File: config.mk
export PLATFORM = asap7
export DESIGN_NAME = spike_mac_accum
export DESIGN_NICKNAME = d
export VERILOG_FILES = /design/src/rtl/snn_pkg.sv /design/src/rtl/spike_weight_mem.sv /design/src/rtl/spike_mac_accum.sv
export SDC_FILE = /design/constraint.sdc
export NUM_CORES = 1
export LEC_CHECK = 0
export BUFFER_PORTS_ARGS = -buffer_cell BUFx2_ASAP7_75t_R
export CELL_PAD_IN_SITES_DETAIL_PLACEMENT = 1
export CELL_PAD_IN_SITES_GLOBAL_PLACEMENT = 1
export CORE_MARGIN = 1.2
export CORE_UTILIZATION = 50
export CORNER = BC
export DETAILED_ROUTE_END_ITERATION = 10
export PLACE_DENSITY_LB_ADDON = 0.1
export SYNTH_ARGS = -nofsm -noshare
export SYNTH_HDL_FRONTEND = slang
export SYNTH_SLANG_ARGS = --single-unit
export TNS_END_PERCENT = 20
File: constraint.sdc
# times in ps, capacitances in fF
create_clock -name clk -period 1267 [get_ports clk]
set_clock_uncertainty 15 [all_clocks]
set_input_delay 63.35 -clock clk [delete_from_list [all_inputs] [get_ports clk]]
set_output_delay 63.35 -clock clk [all_outputs]
set_load 2 [all_outputs]
File: src/rtl/snn_pkg.sv
// Shared definitions for the spiking-neuron datapath blocks.
//   - FSM state encoding used by spike_mac_accum
//   - clog2 helper that never returns 0, so index buses are at least 1 bit
//   - default weight/sum width
package snn_pkg;

   localparam int unsigned DEFAULT_DATA_WIDTH = 8;

   localparam logic [1:0] STATE_IDLE  = 2'd0;
   localparam logic [1:0] STATE_ACCUM = 2'd1;
   localparam logic [1:0] STATE_EMIT  = 2'd2;

   typedef enum logic [1:0] {
      StIdle  = STATE_IDLE,
      StAccum = STATE_ACCUM,
      StEmit  = STATE_EMIT
   } mac_state_e;

   function automatic int unsigned clog2(input int unsigned value);
      int unsigned width;
      width = 0;
      while ((32'd1 << width) < value) begin
         width++;
      end
      return (width == 0) ? 1 : width;
   endfunction

endpackage

File: src/rtl/spike_weight_mem.sv
// Synaptic weight register file for spike_mac_accum.
// N_IN entries of DATA_WIDTH bits, cleared asynchronously by rst_n.
// Ports:
//   clk, rst_n         clock, asynchronous active-low clear
//   we, waddr, wdata   write port; takes effect on the next rising edge,
//                      addresses >= N_IN are dropped
//   raddr, rdata       combinational read port (returns pre-write contents
//                      when read and write hit the same entry in one cycle)
module spike_weight_mem
   import snn_pkg::*;
#(
   parameter int unsigned DATA_WIDTH = DEFAULT_DATA_WIDTH,
   parameter int unsigned N_IN       = 16
) (
   input  logic                     clk,
   input  logic                     rst_n,
   input  logic                     we,
   input  logic [clog2(N_IN)-1:0]   waddr,
   input  logic [DATA_WIDTH-1:0]    wdata,
   input  logic [clog2(N_IN)-1:0]   raddr,
   output logic [DATA_WIDTH-1:0]    rdata
);

   localparam int unsigned AddrW = clog2(N_IN);

   logic [DATA_WIDTH-1:0] mem_q [N_IN];
   logic                  waddr_ok;
   logic                  raddr_ok;

   // With a power-of-two depth every address is in range; skip the compare.
   if (N_IN == (32'd1 << AddrW)) begin : g_full_range
      assign waddr_ok = 1'b1;
      assign raddr_ok = 1'b1;
   end else begin : g_part_range
      assign waddr_ok = (32'(waddr) < N_IN);
      assign raddr_ok = (32'(raddr) < N_IN);
   end

   always_ff @(posedge clk or negedge rst_n) begin
      if (!rst_n) begin
         for (int i = 0; i < N_IN; i++) begin
            mem_q[i] <= '0;
         end
      end else if (we && waddr_ok) begin
         mem_q[waddr] <= wdata;
      end
   end

   assign rdata = raddr_ok ? mem_q[raddr] : '0;

endmodule

File: src/rtl/spike_mac_accum.sv
// Presynaptic accumulator: sums the weights of all active inputs of one
// accepted spike vector and emits the saturated total as a one-cycle pulse
// that feeds neuron_body (in_valid / in_mac_sum).
// Build option: define SPIKE_MAC_SKIP_ZERO_EN to visit only the set bits of
// the vector (latency popcount+1) instead of the fixed N_IN-cycle scan.
// Ports:
//   clk, rst_n                 clock, asynchronous active-low reset
//   s_valid, s_ready, s_spikes spike vector handshake (ready only in IDLE)
//   w_we, w_addr, w_data       weight write port, accepted in any state
//   out_valid, out_mac_sum     one-cycle result pulse; sum holds until next
//   out_busy                   high while accumulating or emitting
module spike_mac_accum
   import snn_pkg::*;
#(
   parameter int unsigned DATA_WIDTH = DEFAULT_DATA_WIDTH,
   parameter int unsigned N_IN       = 16,
   parameter int unsigned MAX_SUM    = 255
) (
   input  logic                     clk,
   input  logic                     rst_n,
   input  logic                     s_valid,
   output logic                     s_ready,
   input  logic [N_IN-1:0]          s_spikes,
   input  logic                     w_we,
   input  logic [clog2(N_IN)-1:0]   w_addr,
   input  logic [DATA_WIDTH-1:0]    w_data,
   output logic                     out_valid,
   output logic [DATA_WIDTH-1:0]    out_mac_sum,
   output logic                     out_busy
);

   localparam int unsigned IdxW = clog2(N_IN);
   // Wide enough for N_IN full-scale weights, so the running sum never wraps.
   localparam int unsigned AccW = DATA_WIDTH + IdxW;

   mac_state_e            state_q, state_d;
   logic [N_IN-1:0]       vec_q, vec_d;
   logic [IdxW-1:0]       idx_q, idx_d;
   logic [AccW-1:0]       acc_q, acc_d;
   logic [DATA_WIDTH-1:0] sum_q, sum_d;
   logic [DATA_WIDTH-1:0] weight_rd;
   logic [AccW-1:0]       acc_next;

   function automatic logic [DATA_WIDTH-1:0] saturate(input logic [AccW-1:0] acc);
      if (acc > AccW'(MAX_SUM)) begin
         return DATA_WIDTH'(MAX_SUM);
      end
      return acc[DATA_WIDTH-1:0];
   endfunction

   // Priority encoder: index of the lowest set bit (0 for an empty vector).
   function automatic logic [IdxW-1:0] lowest_set(input logic [N_IN-1:0] vec);
      logic [IdxW-1:0] idx;
      idx = '0;
      for (int i = N_IN - 1; i >= 0; i--) begin
         if (vec[i]) begin
            idx = IdxW'(i);
         end
      end
      return idx;
   endfunction

   spike_weight_mem #(
      .DATA_WIDTH (DATA_WIDTH),
      .N_IN       (N_IN)
   ) u_weight_mem (
      .clk   (clk),
      .rst_n (rst_n),
      .we    (w_we),
      .waddr (w_addr),
      .wdata (w_data),
      .raddr (idx_q),
      .rdata (weight_rd)
   );

   assign acc_next = vec_q[idx_q] ? (acc_q + AccW'(weight_rd)) : acc_q;

   always_comb begin
      state_d = state_q;
      vec_d   = vec_q;
      idx_d   = idx_q;
      acc_d   = acc_q;
      sum_d   = sum_q;
      unique case (state_q)
         StIdle: begin
            if (s_valid) begin
               vec_d   = s_spikes;
               acc_d   = '0;
               idx_d   = '0;
               state_d = StAccum;
`ifdef SPIKE_MAC_SKIP_ZERO_EN
               idx_d = lowest_set(s_spikes);
               if (s_spikes == '0) begin
                  state_d = StEmit;
                  sum_d   = '0;
               end
`endif
            end
         end
         StAccum: begin
            acc_d = acc_next;
`ifdef SPIKE_MAC_SKIP_ZERO_EN
            // Retire the visited bit; the remaining set bits drive the scan.
            vec_d[idx_q] = 1'b0;
            if (vec_d == '0) begin
               state_d = StEmit;
               sum_d   = saturate(acc_next);
            end else begin
               idx_d = lowest_set(vec_d);
            end
`else
            if (idx_q == IdxW'(N_IN - 1)) begin
               state_d = StEmit;
               sum_d   = saturate(acc_next);
            end else begin
               idx_d = idx_q + 1'b1;
            end
`endif
         end
         StEmit: begin
            state_d = StIdle;
         end
         default: begin
            state_d = StIdle;
         end
      endcase
   end

   always_ff @(posedge clk or negedge rst_n) begin
      if (!rst_n) begin
         state_q <= StIdle;
         vec_q   <= '0;
         idx_q   <= '0;
         acc_q   <= '0;
         sum_q   <= '0;
      end else begin
         state_q <= state_d;
         vec_q   <= vec_d;
         idx_q   <= idx_d;
         acc_q   <= acc_d;
         sum_q   <= sum_d;
      end
   end

   // All outputs decode flops only.
   assign s_ready     = (state_q == StIdle);
   assign out_valid   = (state_q == StEmit);
   assign out_busy    = (state_q == StAccum) || (state_q == StEmit);
   assign out_mac_sum = sum_q;

endmodule

## Yosys cells after proc, flatten, opt, wreduce, memory -nomap -nowiden

Cells that the tools add are included.

- Word-level logic and storage cells: 67
- Bits of input ports: 32
- Output and inout bits: 11
- RAM bits: 0
- Bits in read-only memories: 0
- Flip-flop bits (word level): 170
- Memories kept: 0
- Latch bits: 0

- Muxes and demuxes: 22
- Divide/modulo/power cells: 0
- Add/sub/neg operators: 2
- Multipliers: 0
- Equal/unequal tests: 6
- Magnitude comparators: 5
- Reductions and logical operators: 9
- Bitwise operators: 2
- Shifts and indexed selects: 0

Operators with widths:

| kind | number |
|---|---|
| bitwise mux 128 bit | 1 |
| two-way mux 8 bit | 5 |
| binary-select mux 8 bit (select 4 bit) | 1 |
| demux 8 bit (select 4 bit) | 1 |
| two-way mux 12 bit | 2 |
| case mux 12 bit (2 select lines) | 1 |
| adder 12 x 8 -> 12 bit | 1 |
| greater-than comparator 12 x 8 -> 1 bit, second input constant | 1 |
| >= comparator 5 bit, second input constant | 2 |
| inverter 4 -> 5 bit | 2 |
| two-way mux 4 bit | 2 |
| case mux 4 bit (2 select lines) | 1 |
| AND reduction 2 bit | 4 |
| inequality test 2 bit, second input constant | 3 |
| less-than comparator 4 x 5 -> 1 bit, second input constant | 1 |
| less-than comparator 5 x 1 -> 1 bit, second input constant | 1 |
| adder 4 x 1 -> 4 bit, second input constant | 1 |
| binary-select mux 1 bit (select 4 bit) | 1 |
| == test 4 bit, second input constant | 1 |
| two-way mux 1 bit | 4 |
| two-way mux 2 bit | 2 |
| case mux 2 bit (2 select lines) | 1 |
| AND reduction 3 bit | 1 |
| == test 2 x 1 -> 1 bit, second input constant | 1 |
| 5 further kinds | 5 |

## Logic depth before layout (Yosys ltp)

Gate-level depths: netlist of run 1.

- Depth in word-level cells: 11
- Mapped depth: 19
- Mapped depth without buffers: 15

## Modules after synthesis

Synthesis of run 1 repeated with hierarchy kept, for this count alone.

- Cell total of the unflattened synthesis: 973
- Area total of the unflattened synthesis: 140.143 um^2

Modules (own cells, without submodules):

| module | cells an instance | seq. area each (um^2) | instances | area an instance (um^2) |
|---|---|---|---|---|
| spike_weight_mem | 695 | 48.522 | 1 | 101.491 |
| spike_mac_accum | 278 | 15.921 | 1 | 38.652 |

## Worst setup path before layout of run 1

OpenSTA, ideal clock, no wires.

- Path type: flip-flop to flip-flop
- Start: register idx_q[1]
- End: register acc_q[7]
- Arrival time: 463.6 ps
- Required time: 1,246.2 ps
- Path buffers: 6
- Stages on the path, launching flop included: 20
- Period minus slack after synthesis: 484.4 ps
- Library setup time: 5.8 ps
- Slack: 782.6 ps
- Cell sequence: DFFASRHQNx1 BUFx6f BUFx6f BUFx6f BUFx2 BUFx2 BUFx2 OA211x2 OR3x1 AND3x1 NOR2x1 FAx1 FAx1 AOI221x1 OR3x1 MAJx2 MAJx2 AND4x1 OR4x1 AO32x1

- Word-level cells in the longest chain between the ends: 7
- Elaborated cells between the ends (all ways): 9
- Those cells by class: add/sub: 1; mux: 7; bitwise: 1

Ends and longest elaborated chain:

| element | RTL line | RTL |
|---|---|---|
| start: declaration | spike_mac_accum.sv:38 | `logic [IdxW-1:0] idx_q, idx_d;` |
| start signal: assignment | spike_mac_accum.sv:139 | `idx_q <= idx_d;` |
| inverter 4 -> 5 bit (implied by the code) | spike_weight_mem.sv:49 | `assign rdata = raddr_ok ? mem_q[raddr] : '0;` |
| binary-select mux 8 bit (select 4 bit) | spike_weight_mem.sv:49 |  |
| two-way mux 8 bit (implied by the code) (2 in a row) | spike_weight_mem.sv:49 |  |
| adder 12 x 8 -> 12 bit | spike_mac_accum.sv:76 | `assign acc_next = vec_q[idx_q] ? (acc_q + AccW'(weight_rd)) : acc_q;` |
| two-way mux 12 bit (*) | spike_mac_accum.sv:76 |  |
| case mux 12 bit (2 select lines) (*) | spike_mac_accum.sv:84 | `unique case (state_q)` |
| end signal: assignment | spike_mac_accum.sv:134 | `acc_q <= '0;` |
| end signal: assignment | spike_mac_accum.sv:140 | `acc_q <= acc_d;` |
| end: declaration | spike_mac_accum.sv:39 | `logic [AccW-1:0] acc_q, acc_d;` |

Every way passes the cells marked *; elsewhere a longest branch is shown, timed or not. The select of a mux whose other input is x is not followed.
A chain may end at the register's enable or synchronous reset.

## Worst setup path after layout of run 1

- Start: register idx_q[0]
- End: register acc_q[7]

Same word-level chain as after synthesis.

==> results of run 1 <==
worst max-delay path: cells and delay by family, from the launching register on:
kind | cells | cell delay (ps)
and+or+nand+nor | 7 | 134
DFF | 1 | 129
adders and majority gates | 4 | 119
AOI/OAI and AO/OA | 3 | 108
buffers and inverters | 1 | 87
final cells by class:
class                   instances  area, µm²  share of cell area (%)
clock buffers                  18       3.54                    2.26
clock inverters                13       2.55                    1.63
inverters                      94       4.16                    2.65
multi-input cells             665       66.7                    42.5
flip-flops and latches        170       64.4                    41.1
well taps                     122       3.56                    2.27
tie cells                     170       7.44                    4.74
repair buffers                 61       4.56                    2.91
per-stage QoR:
stage	hold WS (ps)	std cells
6_report	2.83	1313
5_1_grt	3.89	1313
4_1_cts	6.24	1313
3_5_place_dp	30.0	1266
3_3_place_gp	29.2	1266
2_1_floorplan	26.6	1175
flip-flops by register name, indices dropped and copies added (netlist names):
register            flops
acc_q                  12
out_mac_sum             8
vec_q                  16
u_weight_mem.mem_q    128
idx_q                   4
state_q                 2
power by group through the flow:
stage               logic, mW  clock network (mW)  registers [mW]
floorplan               0.539                   0           0.314
global placement        0.562                   0           0.343
detailed placement      0.567                   0           0.344
CTS                     0.571               0.175           0.340
global route            0.596               0.182           0.345
finish                  0.571               0.174           0.340
layout by cell type, fill, tap and decap left out, types with 3 or more instances in the layout:
master,count
OA211x2,58
OA31x2,7
OR3x1,36
TIEHIx1,170
AO21x1,102
AOI21x1,10
INVx1,91
AOI211x1,4
BUFx10,16
DFFASRHQNx1,170
AO32x1,6
AO221x1,3
OR2x2,14
OR4x1,11
CKINVDCx5p33,5
AND2x2,20
NOR3x1,3
AND3x1,24
OA22x2,6
XNOR2x2,5
INVx3,3
AO22x1,4
NAND2x1,136
INVx2,3
AOI22x1,5
OA21x2,77
NOR2x1,82
MAJx2,4
BUFx2,57
AND4x1,9
OAI21x1,17
BUFx3,3
logic make-up after synthesis:
logic type / Yosys count
buffers and inverters: 170
XOR/XNOR: 6
AO/OA/AOI/OAI: 307
adder cells (fa/ha/maj): 6
other: 1
AND/OR/NAND/NOR: 346
flip-flops: 170
path summary, 6_finish.rpt:
path | endpoint | cells after the start | slack [ps]
worst max-delay path | acc_q[7]$_DFFE_PN0P_ | 15 | 665
worst min-delay path | u_weight_mem.mem_q[92]$_DFFE_PN0P_ | 1 | 3
worst max register to register | acc_q[7]$_DFFE_PN0P_ | 15 | 665
worst min register to register | acc_q[0]$_DFFE_PN0P_ | 1 | 31
max in group asynchronous | u_weight_mem.mem_q[58]$_DFFE_PN0P_ | 2 | 1073
min in group clk | vec_q[2]$_DFFE_PN0P_ | 3 | 7
routing by layer:
metal  up-vias  share of wire (%)  global-route usage, %
M4          45                6.9                   1.63
M7           -                  0                      0
M5           0                2.4                   2.54
M3         466                 52                   22.3
M6           0                  0                      0
M1        3572                  -                      -
M2        5770                 39                   25.5
==> impl_metrics.tcl, run 1 <==
set metrics [dict create \
    yosysTopAreaCell "DFFASRHQNx1" \
    initial_core_util_pct 51.2 \
    place_area_um2 150 \
    finalNetCount 1213 \
    clkPwrFrac_pct 16.0 \
    maxSlewViolCount 43 \
    m2Wirelength_um 1240 \
    cts_buffer_depth 2 \
    place_ws_ps 669 \
    clk_latency_ps 65 \
    m3WireLength_um 1660 \
    yosys_warnings 1 \
    wl_m4_um 222 \
    pin_count 43 \
    area_growth_pct 10.7 \
    nFillCells 1980 \
    grt_pass1_vias 9064 \
    switching_power_uw 443 \
    yosys.area_share.simple_pct 22.1 \
    worstMarginPinSlew_ps 353 \
    fin_crit_sh_pct 47.5 \
    numPortBuffers 42 \
    crit_path_start "idx_q[0]$_DFFE_PN0P_" \
    dieArea_um2 370 \
    cap_viol_max_count 0 \
    num_vias 9853 \
    root_buffer "BUFx4" \
    place_congestion 0.567 \
    synth.most_common_cell "DFFASRHQNx1" \
    ctsHoldBuffers 16 \
    critical_path_class "reg -> reg" \
    antenna_left 0 \
    fmax_mhz 1660 \
    max_stage_delay_ps 129 \
    die_y_um 19.2 \
    cpMaxStageDelayCell "DFFASRHQNx1" \
    min_path_type "in -> async" \
    ys_ff_latch 170 \
    via_per_inst 7.50 \
    synthAdderAreaFrac_pct 0.658 \
    cts_tree "built" \
    switching_share_pct 40.8 \
    rsz0062_at_grt "no" \
    worst_setup_path_end_kind "register" \
    synth_seq_area_share_pct 45.5 \
    numCtsBuffers 17 \
    stdcell_area_um2 157 \
    synth-compound-area-share_pct 23.7 \
    final_util_pct 56.7 \
    grt_pass1_wl_um 4960 \
    synthTopCellsByArea "DFFASRHQNx1 (45%), NAND2x1 (8.4%), AO21x1 (6.3%), OA21x2 (5.5%), NOR2x1 (5.1%)" \
    synthesis.area_um2 142 \
    cts_max_level 4 \
    setup_viol 0 \
    drc 0 \
    p_int_uw 642 \
    p_comb_share_pct 52.6 \
    outcome "finished, violations left" \
    cp.required_ps 1311 \
    final.min_clock_period_ps 602 \
    drive_gt1_share_pct 25.1 \
    p_per_area_nw_per_um2 6920 \
    irDropWorstVdd_v 0.00195 \
    avgRoutedWirePerCell_um 2.43 \
    place_hpwl_um 2160 \
    async_flop_share_pct 100 \
    overflow 0 \
    cp_max_fo 36 \
    crit_chain "INVx2 -> OA211x2 -> OR3x1 -> AND3x1 -> NOR2x1 -> OR2x2 -> FAx1 -> FAx1 -> AOI221x1 -> OR3x1 -> MAJx2 -> MAJx2 -> AND4x1 -> OR4x1 -> AO32x1" \
    power_frac_seq_pct 31.3 \
    timing.rr.start "idx_q[0]$_DFFE_PN0P_" \
    die_w_um 19.2 \
    grt_max_degree 99 \
    firstDrtPassIters 4 \
    path_clk_slew_ps 16 \
    synth_xor_area_share_pct 0.679 \
    p_leak_nw 75.3 \
    rows 61 \
    setup_slack_ps 665 \
    clock_sinks 170 \
    synth_cells 1006 \
    ys_types 49 \
    violations "max-slew violations" \
    syn_avg_cell_area_um2 0.141 \
    slew_headroom_pct -10.2 \
    antennaDiodeCount 0 \
    hold_violations 0 \
    grt_usage_pct 10.6 \
    tns_ps 0 \
    synth_comb_area_leader "compound AO/OA/AOI/OAI gates" \
    synth-main-ff-cell "DFFASRHQNx1" \
    yosys-top-cells-count "DFFASRHQNx1 (170), NAND2x1 (136), AO21x1 (102), INVx1 (91), NOR2x1 (82)" \
    start_kind "register" \
    core_um2 277 \
    routed_wl_um 3200 \
    arrival_ps 646 \
    post_cts_resized 0 \
    cts_setup_buffers 0 \
    total_power_mw 1.09 \
    drtIter0Drc 276 \
    synth_top_area_share_pct 45.5 \
]
Note: power is estimated with default switching activity, not from simulation.
==> run 2: changes to the inputs <==
--- a/config.mk
+++ b/config.mk
@@ -5,11 +5,12 @@
 export SDC_FILE = /design/constraint.sdc
 export NUM_CORES = 1
 export LEC_CHECK = 0
+export ABC_AREA = 1
 export BUFFER_PORTS_ARGS = -buffer_cell BUFx2_ASAP7_75t_R
 export CELL_PAD_IN_SITES_DETAIL_PLACEMENT = 1
 export CELL_PAD_IN_SITES_GLOBAL_PLACEMENT = 1
 export CORE_MARGIN = 1.2
-export CORE_UTILIZATION = 50
+export CORE_UTILIZATION = 46
 export CORNER = BC
 export DETAILED_ROUTE_END_ITERATION = 10
 export PLACE_DENSITY_LB_ADDON = 0.1
==> constraint.sdc (replaced) <==
# times in ps, capacitances in fF
create_clock -name clk -period 530 [get_ports clk]
set_clock_uncertainty 15 [all_clocks]
set_input_delay 26.5 -clock clk [delete_from_list [all_inputs] [get_ports clk]]
set_output_delay 26.5 -clock clk [all_outputs]
set_load 2 [all_outputs]
==> impl_metrics.tcl, run 2 <==
set metrics [dict create \
    outcome "complete, no violations" \
    place_area_um2 165 \
    r2r-end "out_mac_sum[5]$_DFFE_PN0P_" \
    place_ws_ps 71.1 \
    grt_pass1_wl_um 5850 \
    numCtsBuffers 17 \
    synth-main-ff-cell "DFFASRHQNx1" \
    arrival_ps 506 \
    maxSlewViolCount 0 \
    ys_ff_latch 170 \
    path_clk_slew_ps 15 \
    start_kind "register" \
    num_vias 11165 \
    largest_register_ffs 128 \
    r2r_cells 17 \
    syn_avg_cell_area_um2 0.133 \
    area_growth_pct 14.2 \
    nFillCells 2402 \
    numPortBuffers 42 \
    synth_cells 1169 \
    final_cell_mix "NOR2x1 (185), DFFASRHQNx1 (170), TIEHIx1 (170)" \
    synthTopCellsByArea "DFFASRHQNx1 (42%), NOR2x1 (10%), NAND2x1 (8.4%), OA21x2 (6.9%), OAI21x1 (6.6%)" \
    antennaDiodeCount 0 \
    yosys_warnings 1 \
    layout_commonest_cell "NOR2x1" \
    grt_max_degree 64 \
    cts_max_level 4 \
    ctsHoldBuffers 92 \
    ys_types 32 \
    reg_top3 "u_weight_mem.mem_q (128), vec_q (16), acc_q (12)" \
    clock_sinks 170 \
    total_power_mw 2.86 \
    place_hpwl_um 2590 \
    synth_seq_area_share_pct 41.6 \
    stdcell_area_um2 177 \
    place_congestion 0.557 \
    grt_pass1_vias 10289 \
    final.min_clock_period_ps 472 \
    worst_setup_path_end_kind "register" \
    cts_tree "built" \
    firstDrtPassIters 4 \
    worst_hold_startpoint "w_data[6]" \
    setup_slack_ps 57.5 \
    synthesis.area_um2 155 \
    via_per_inst 7.03 \
    fmax_mhz 2120 \
    finalNetCount 1476 \
    r2r_setup_slack_ps 58 \
    fin_crit_sh_pct 89.1 \
    timing.rr.start "idx_q[0]$_DFFE_PN0P_" \
    drive_gt1_share_pct 21.7 \
    hold_violations 0 \
    root_buffer "BUFx4" \
    worstMarginPinSlew_ps 298 \
    yosysTopAreaCell "DFFASRHQNx1" \
    critical_path_class "reg -> reg" \
    avgRoutedWirePerCell_um 2.40 \
    die_y_um 20.8 \
    p_per_area_nw_per_um2 16200 \
    cap_viol_max_count 0 \
    irDropWorstVdd_v 0.00582 \
    slew_headroom_pct 7.01 \
    drc 0 \
    initial_core_util_pct 46.8 \
    core_um2 331 \
    async_flop_share_pct 100 \
    die_w_um 20.8 \
    pin_count 43 \
    synth_top_area_share_pct 41.6 \
    tns_ps 0 \
    setup_viol 0 \
    antenna_left 0 \
    drtIter0Drc 275 \
    rows 67 \
    dieArea_um2 431 \
    cp_max_fo 43 \
    grt_usage_pct 11.0 \
    synth.most_common_cell "NOR2x1" \
    rsz0062_at_grt "no" \
    cts_setup_buffers 0 \
    post_cts_resized 0 \
    whs_path_depth 5 \
    yosys-top-cells-count "NOR2x1 (185), DFFASRHQNx1 (170), INVx1 (149), NAND2x1 (148), OA21x2 (105)" \
    top_register "u_weight_mem.mem_q" \
    p_leak_nw 83.3 \
    cts_buffer_depth 2 \
    min_path_type "in -> reg" \
    min_to "u_weight_mem.mem_q[78]$_DFFE_PN0P_" \
    clk_latency_ps 65 \
    overflow 0 \
    cp.required_ps 564 \
    routed_wl_um 3820 \
]
-- run 2: per-layer routing --
layer | wire (µm) | global-route usage [%]
M6 | 0 | 0
M2 | 1580 | 27.1
M4 | 272 | 1.96
M7 | 0 | 0
M5 | 56 | 1.94
M3 | 1910 | 22.4
-- run 2: worst max path at each step --
stage,start,end
after global routing,idx_q[0]$_DFFE_PN0P_,out_mac_sum[4]$_DFFE_PN0P_
after global placement,idx_q[0]$_DFFE_PN0P_,out_mac_sum[5]$_DFFE_PN0P_
after detailed placement,idx_q[0]$_DFFE_PN0P_,out_mac_sum[5]$_DFFE_PN0P_
after floorplan,idx_q[0]$_DFFE_PN0P_,out_mac_sum[0]$_DFFE_PN0P_
after CTS,idx_q[0]$_DFFE_PN0P_,out_mac_sum[5]$_DFFE_PN0P_
final,idx_q[0]$_DFFE_PN0P_,out_mac_sum[5]$_DFFE_PN0P_
-- run 2: power by group --
| group | switching [mW] | total, mW | internal, mW |
|---|---|---|---|
| logic | 1.03 | 1.70 | 0.661 |
| registers | 0.110 | 0.732 | 0.622 |
| clock network | 0.194 | 0.435 | 0.241 |
-- run 2: cells by family after synthesis --
| logic type | synth area share [%] |
|---|---|
| buffers and inverters | 8.04 |
| xor gates and xnor gates | 0.311 |
| adders and majority gates | 0.264 |
| other | 0.0282 |
| DFF | 41.6 |
| and+or+nand+nor | 22.9 |
| AOI/OAI and AO/OA | 26.9 |
-- run 2: worst max-delay path, stage by stage, from the launching register on --
cell and delay, ps:
DFFASRHQNx1 51, BUFx6f 32, BUFx3 55, OA21x2 29, AO221x1 15, AOI211x1 12, AO21x1 25, FAx1 29
INVx1 17, NAND2x1 18, AOI21x1 12, OAI21x1 15, NAND3x1 13, AOI21x1 21, XOR2x2 30, OAI21x1 9
NOR2x2 21, AOI21x1 13
-- run 2: layout make-up --
type	count	area (µm²)	area share, %
Tie cell	170	7.44	4.20
Clock buffer	24	4.46	2.52
Timing Repair Buffer	150	11.3	6.40
Tap cell	134	3.91	2.21
Sequential cell	170	64.4	36.4
Inverter	152	6.72	3.80
Clock inverter	8	0.685	0.387
Multi-Input combinational cell	781	78.0	44.1
-- run 2: per-stage QoR --
step                hold slack [ps]  utilization, %  cells
global route                   4.32            53.4   1589
finish                         5.68            53.4   1589
CTS                           0.783            53.4   1587
floorplan                     -5.40               -   1338
global placement               27.9            49.8   1463
detailed placement             28.0            49.8   1463
==> run 3: changes to the inputs <==
--- a/config.mk
+++ b/config.mk
@@ -13,7 +13,7 @@
 export CORE_UTILIZATION = 46
 export CORNER = BC
 export DETAILED_ROUTE_END_ITERATION = 10
-export PLACE_DENSITY_LB_ADDON = 0.1
+export PLACE_DENSITY = 0.84
 export SYNTH_ARGS = -nofsm -noshare
 export SYNTH_HDL_FRONTEND = slang
 export SYNTH_SLANG_ARGS = --single-unit
==> constraint.sdc (replaced) <==
# times in ps, capacitances in fF
create_clock -name clk -period 530 [get_ports clk]
set_clock_uncertainty 15 [all_clocks]
set_input_delay 79.5 -clock clk [delete_from_list [all_inputs] [get_ports clk]]
set_output_delay 79.5 -clock clk [all_outputs]
set_load 2 [all_outputs]
==> impl_metrics.tcl, run 3 (synthesis results as in run 2) <==
set metrics [dict create \
    power_frac_seq_pct 26.1 \
    rows 67 \
    r2r-end "out_mac_sum[0]$_DFFE_PN0P_" \
    whs_ps 2.46 \
    tns_ps 0 \
    drive_gt1_share_pct 16.3 \
    path_clk_slew_ps 15 \
    grt_pass1_vias 10150 \
    num_vias 10821 \
    top_register "u_weight_mem.mem_q" \
    post_cts_resized 0 \
    clock_sinks 170 \
    fin_crit_sh_pct 88.6 \
    firstDrtPassIters 4 \
    timing.rr.start "idx_q[0]$_DFFE_PN0P_" \
    pin_count 43 \
    antenna_left 0 \
    worstMarginPinSlew_ps 248 \
    r2r_setup_slack_ps 61 \
    via_per_inst 7.24 \
    irDropWorstVdd_v 0.00445 \
    r2r_cells 17 \
    p_per_area_nw_per_um2 16400 \
    critical_path_class "reg -> reg" \
    clk_latency_ps 66 \
    cts_tree "built" \
    place_hpwl_um 2520 \
    total_power_mw 2.82 \
    drc 0 \
    p_int_mw 1.45 \
    grt_usage_pct 10.1 \
    avgRoutedWirePerCell_um 2.37 \
    reg_top3 "u_weight_mem.mem_q (128), vec_q (16), acc_q (12)" \
    min_path_type "in -> async" \
    routed_wl_um 3550 \
    arrival_ps 504 \
    setup_viol 0 \
    finalNetCount 1381 \
    start_kind "register" \
    worst_setup_path_end_kind "register" \
    cpMostUsedCell "AOI21x1" \
    p_leak_nw 78.8 \
    final.min_clock_period_ps 469 \
    place_ws_ps 73.9 \
    slew_headroom_pct 22.6 \
    maxSlewViolCount 0 \
    fmax_mhz 2130 \
    root_buffer "BUFx4" \
    outcome "complete, no violations" \
    die_w_um 20.8 \
    grt_pass1_wl_um 5520 \
    area_growth_pct 11.0 \
    cp.required_ps 565 \
    ctsHoldBuffers 0 \
    cap_viol_max_count 0 \
    largest_register_ffs 128 \
    die_y_um 20.8 \
    antennaDiodeCount 0 \
    cts_setup_buffers 0 \
    clkPwrFrac_pct 15.5 \
    cts_max_level 4 \
    final_cell_mix "NOR2x1 (185), DFFASRHQNx1 (170), TIEHIx1 (170)" \
    final_util_pct 51.9 \
    setup_slack_ps 60.6 \
    crit_chain "INVx3 -> BUFx3 -> OA21x2 -> OA21x2 -> OAI22x1 -> AO21x1 -> FAx1 -> INVx1 -> NAND2x1 -> AOI21x1 -> OAI21x1 -> NAND3x1 -> AOI21x1 -> XOR2x2 -> OAI21x1 -> NOR2x2 -> AOI21x1" \
    layout_commonest_cell "NOR2x1" \
    numPortBuffers 42 \
    switching_power_mw 1.36 \
    core_um2 331 \
    cpMaxStageDelayCell "DFFASRHQNx1" \
    grt_max_degree 105 \
    cp_max_fo 27 \
    rsz0062_at_grt "no" \
    dieArea_um2 431 \
    overflow 0 \
    drtIter0Drc 308 \
    initial_core_util_pct 46.8 \
    p_comb_share_pct 58.5 \
    max_stage_delay_ps 59 \
    numCtsBuffers 17 \
    place_congestion 0.575 \
    cts_buffer_depth 2 \
    switching_share_pct 48.4 \
    hold_violations 0 \
]
==> run 3: changes by cell type in the layout (fill, tap and decap cells not counted) <==
cell | before | now
BUFx12 | 3 | 0
CKINVDCx8 | 0 | 1
CKINVDCx5p33 | 0 | 5
BUFx2 | 138 | 41
INVx5 | 1 | 2
CKINVDCx6p67 | 0 | 4
INVx3 | 4 | 2
BUFx8 | 1 | 0
INVx4 | 5 | 3
BUFx6f | 3 | 2
==> run 3: critical path: cells and delay by family, from the launching register on <==
family | cells | cell delay (ps)
DFF | 1 | 59
adders and majority gates | 1 | 30
and+or+nand+nor | 3 | 52
xor gates and xnor gates | 1 | 30
AOI/OAI and AO/OA | 9 | 145
buffers and inverters | 3 | 102
==> run 3: area by class of cell <==
type	instances	area [µm²]
fillers	2291	159
multi-input cells	781	78.0
flip-flops and latches	170	64.4
tie cells	170	7.44
inverters	152	6.72
repair buffers	55	4.33
well taps	134	3.91
clock inverters	15	3.79
clock buffers	17	3.37
==> run 3: worst max path at each step <==
stage,startpoint,end,slack [ps]
2_1_floorplan,idx_q[0]$_DFFE_PN0P_,out_mac_sum[0]$_DFFE_PN0P_,67
3_3_place_gp,idx_q[0]$_DFFE_PN0P_,out_mac_sum[7]$_DFFE_PN0P_,82
3_5_place_dp,idx_q[0]$_DFFE_PN0P_,out_mac_sum[0]$_DFFE_PN0P_,74
4_1_cts,idx_q[0]$_DFFE_PN0P_,out_mac_sum[3]$_DFFE_PN0P_,69
5_1_grt,idx_q[0]$_DFFE_PN0P_,out_mac_sum[0]$_DFFE_PN0P_,48
6_report,idx_q[0]$_DFFE_PN0P_,out_mac_sum[0]$_DFFE_PN0P_,61
==> run 3: stage by stage <==
stage,cell area (µm²),instances
floorplan,162,1338
global placement,165,1462
detailed placement,165,1462
CTS,172,1494
global route,172,1494
finish,172,1494
==> run 3: power by group through the flow <==
stage	registers [mW]	logic, mW	clock network [mW]
final	0.733	1.65	0.435
after global routing	0.740	1.72	0.453
after CTS	0.732	1.64	0.436
after detailed placement	0.741	1.64	0
after global placement	0.740	1.62	0
after floorplan	0.718	1.50	0
==> run 3: per-layer routing <==
metal / global-route usage, % / part of all wire (%) / wire (µm)
M7: 0 / 0 / 0
M6: 0 / 0 / 0
M5: 1.85 / 1.6 / 58
M4: 2.33 / 10 / 356
M3: 20.7 / 50 / 1780
M2: 24.6 / 38 / 1350
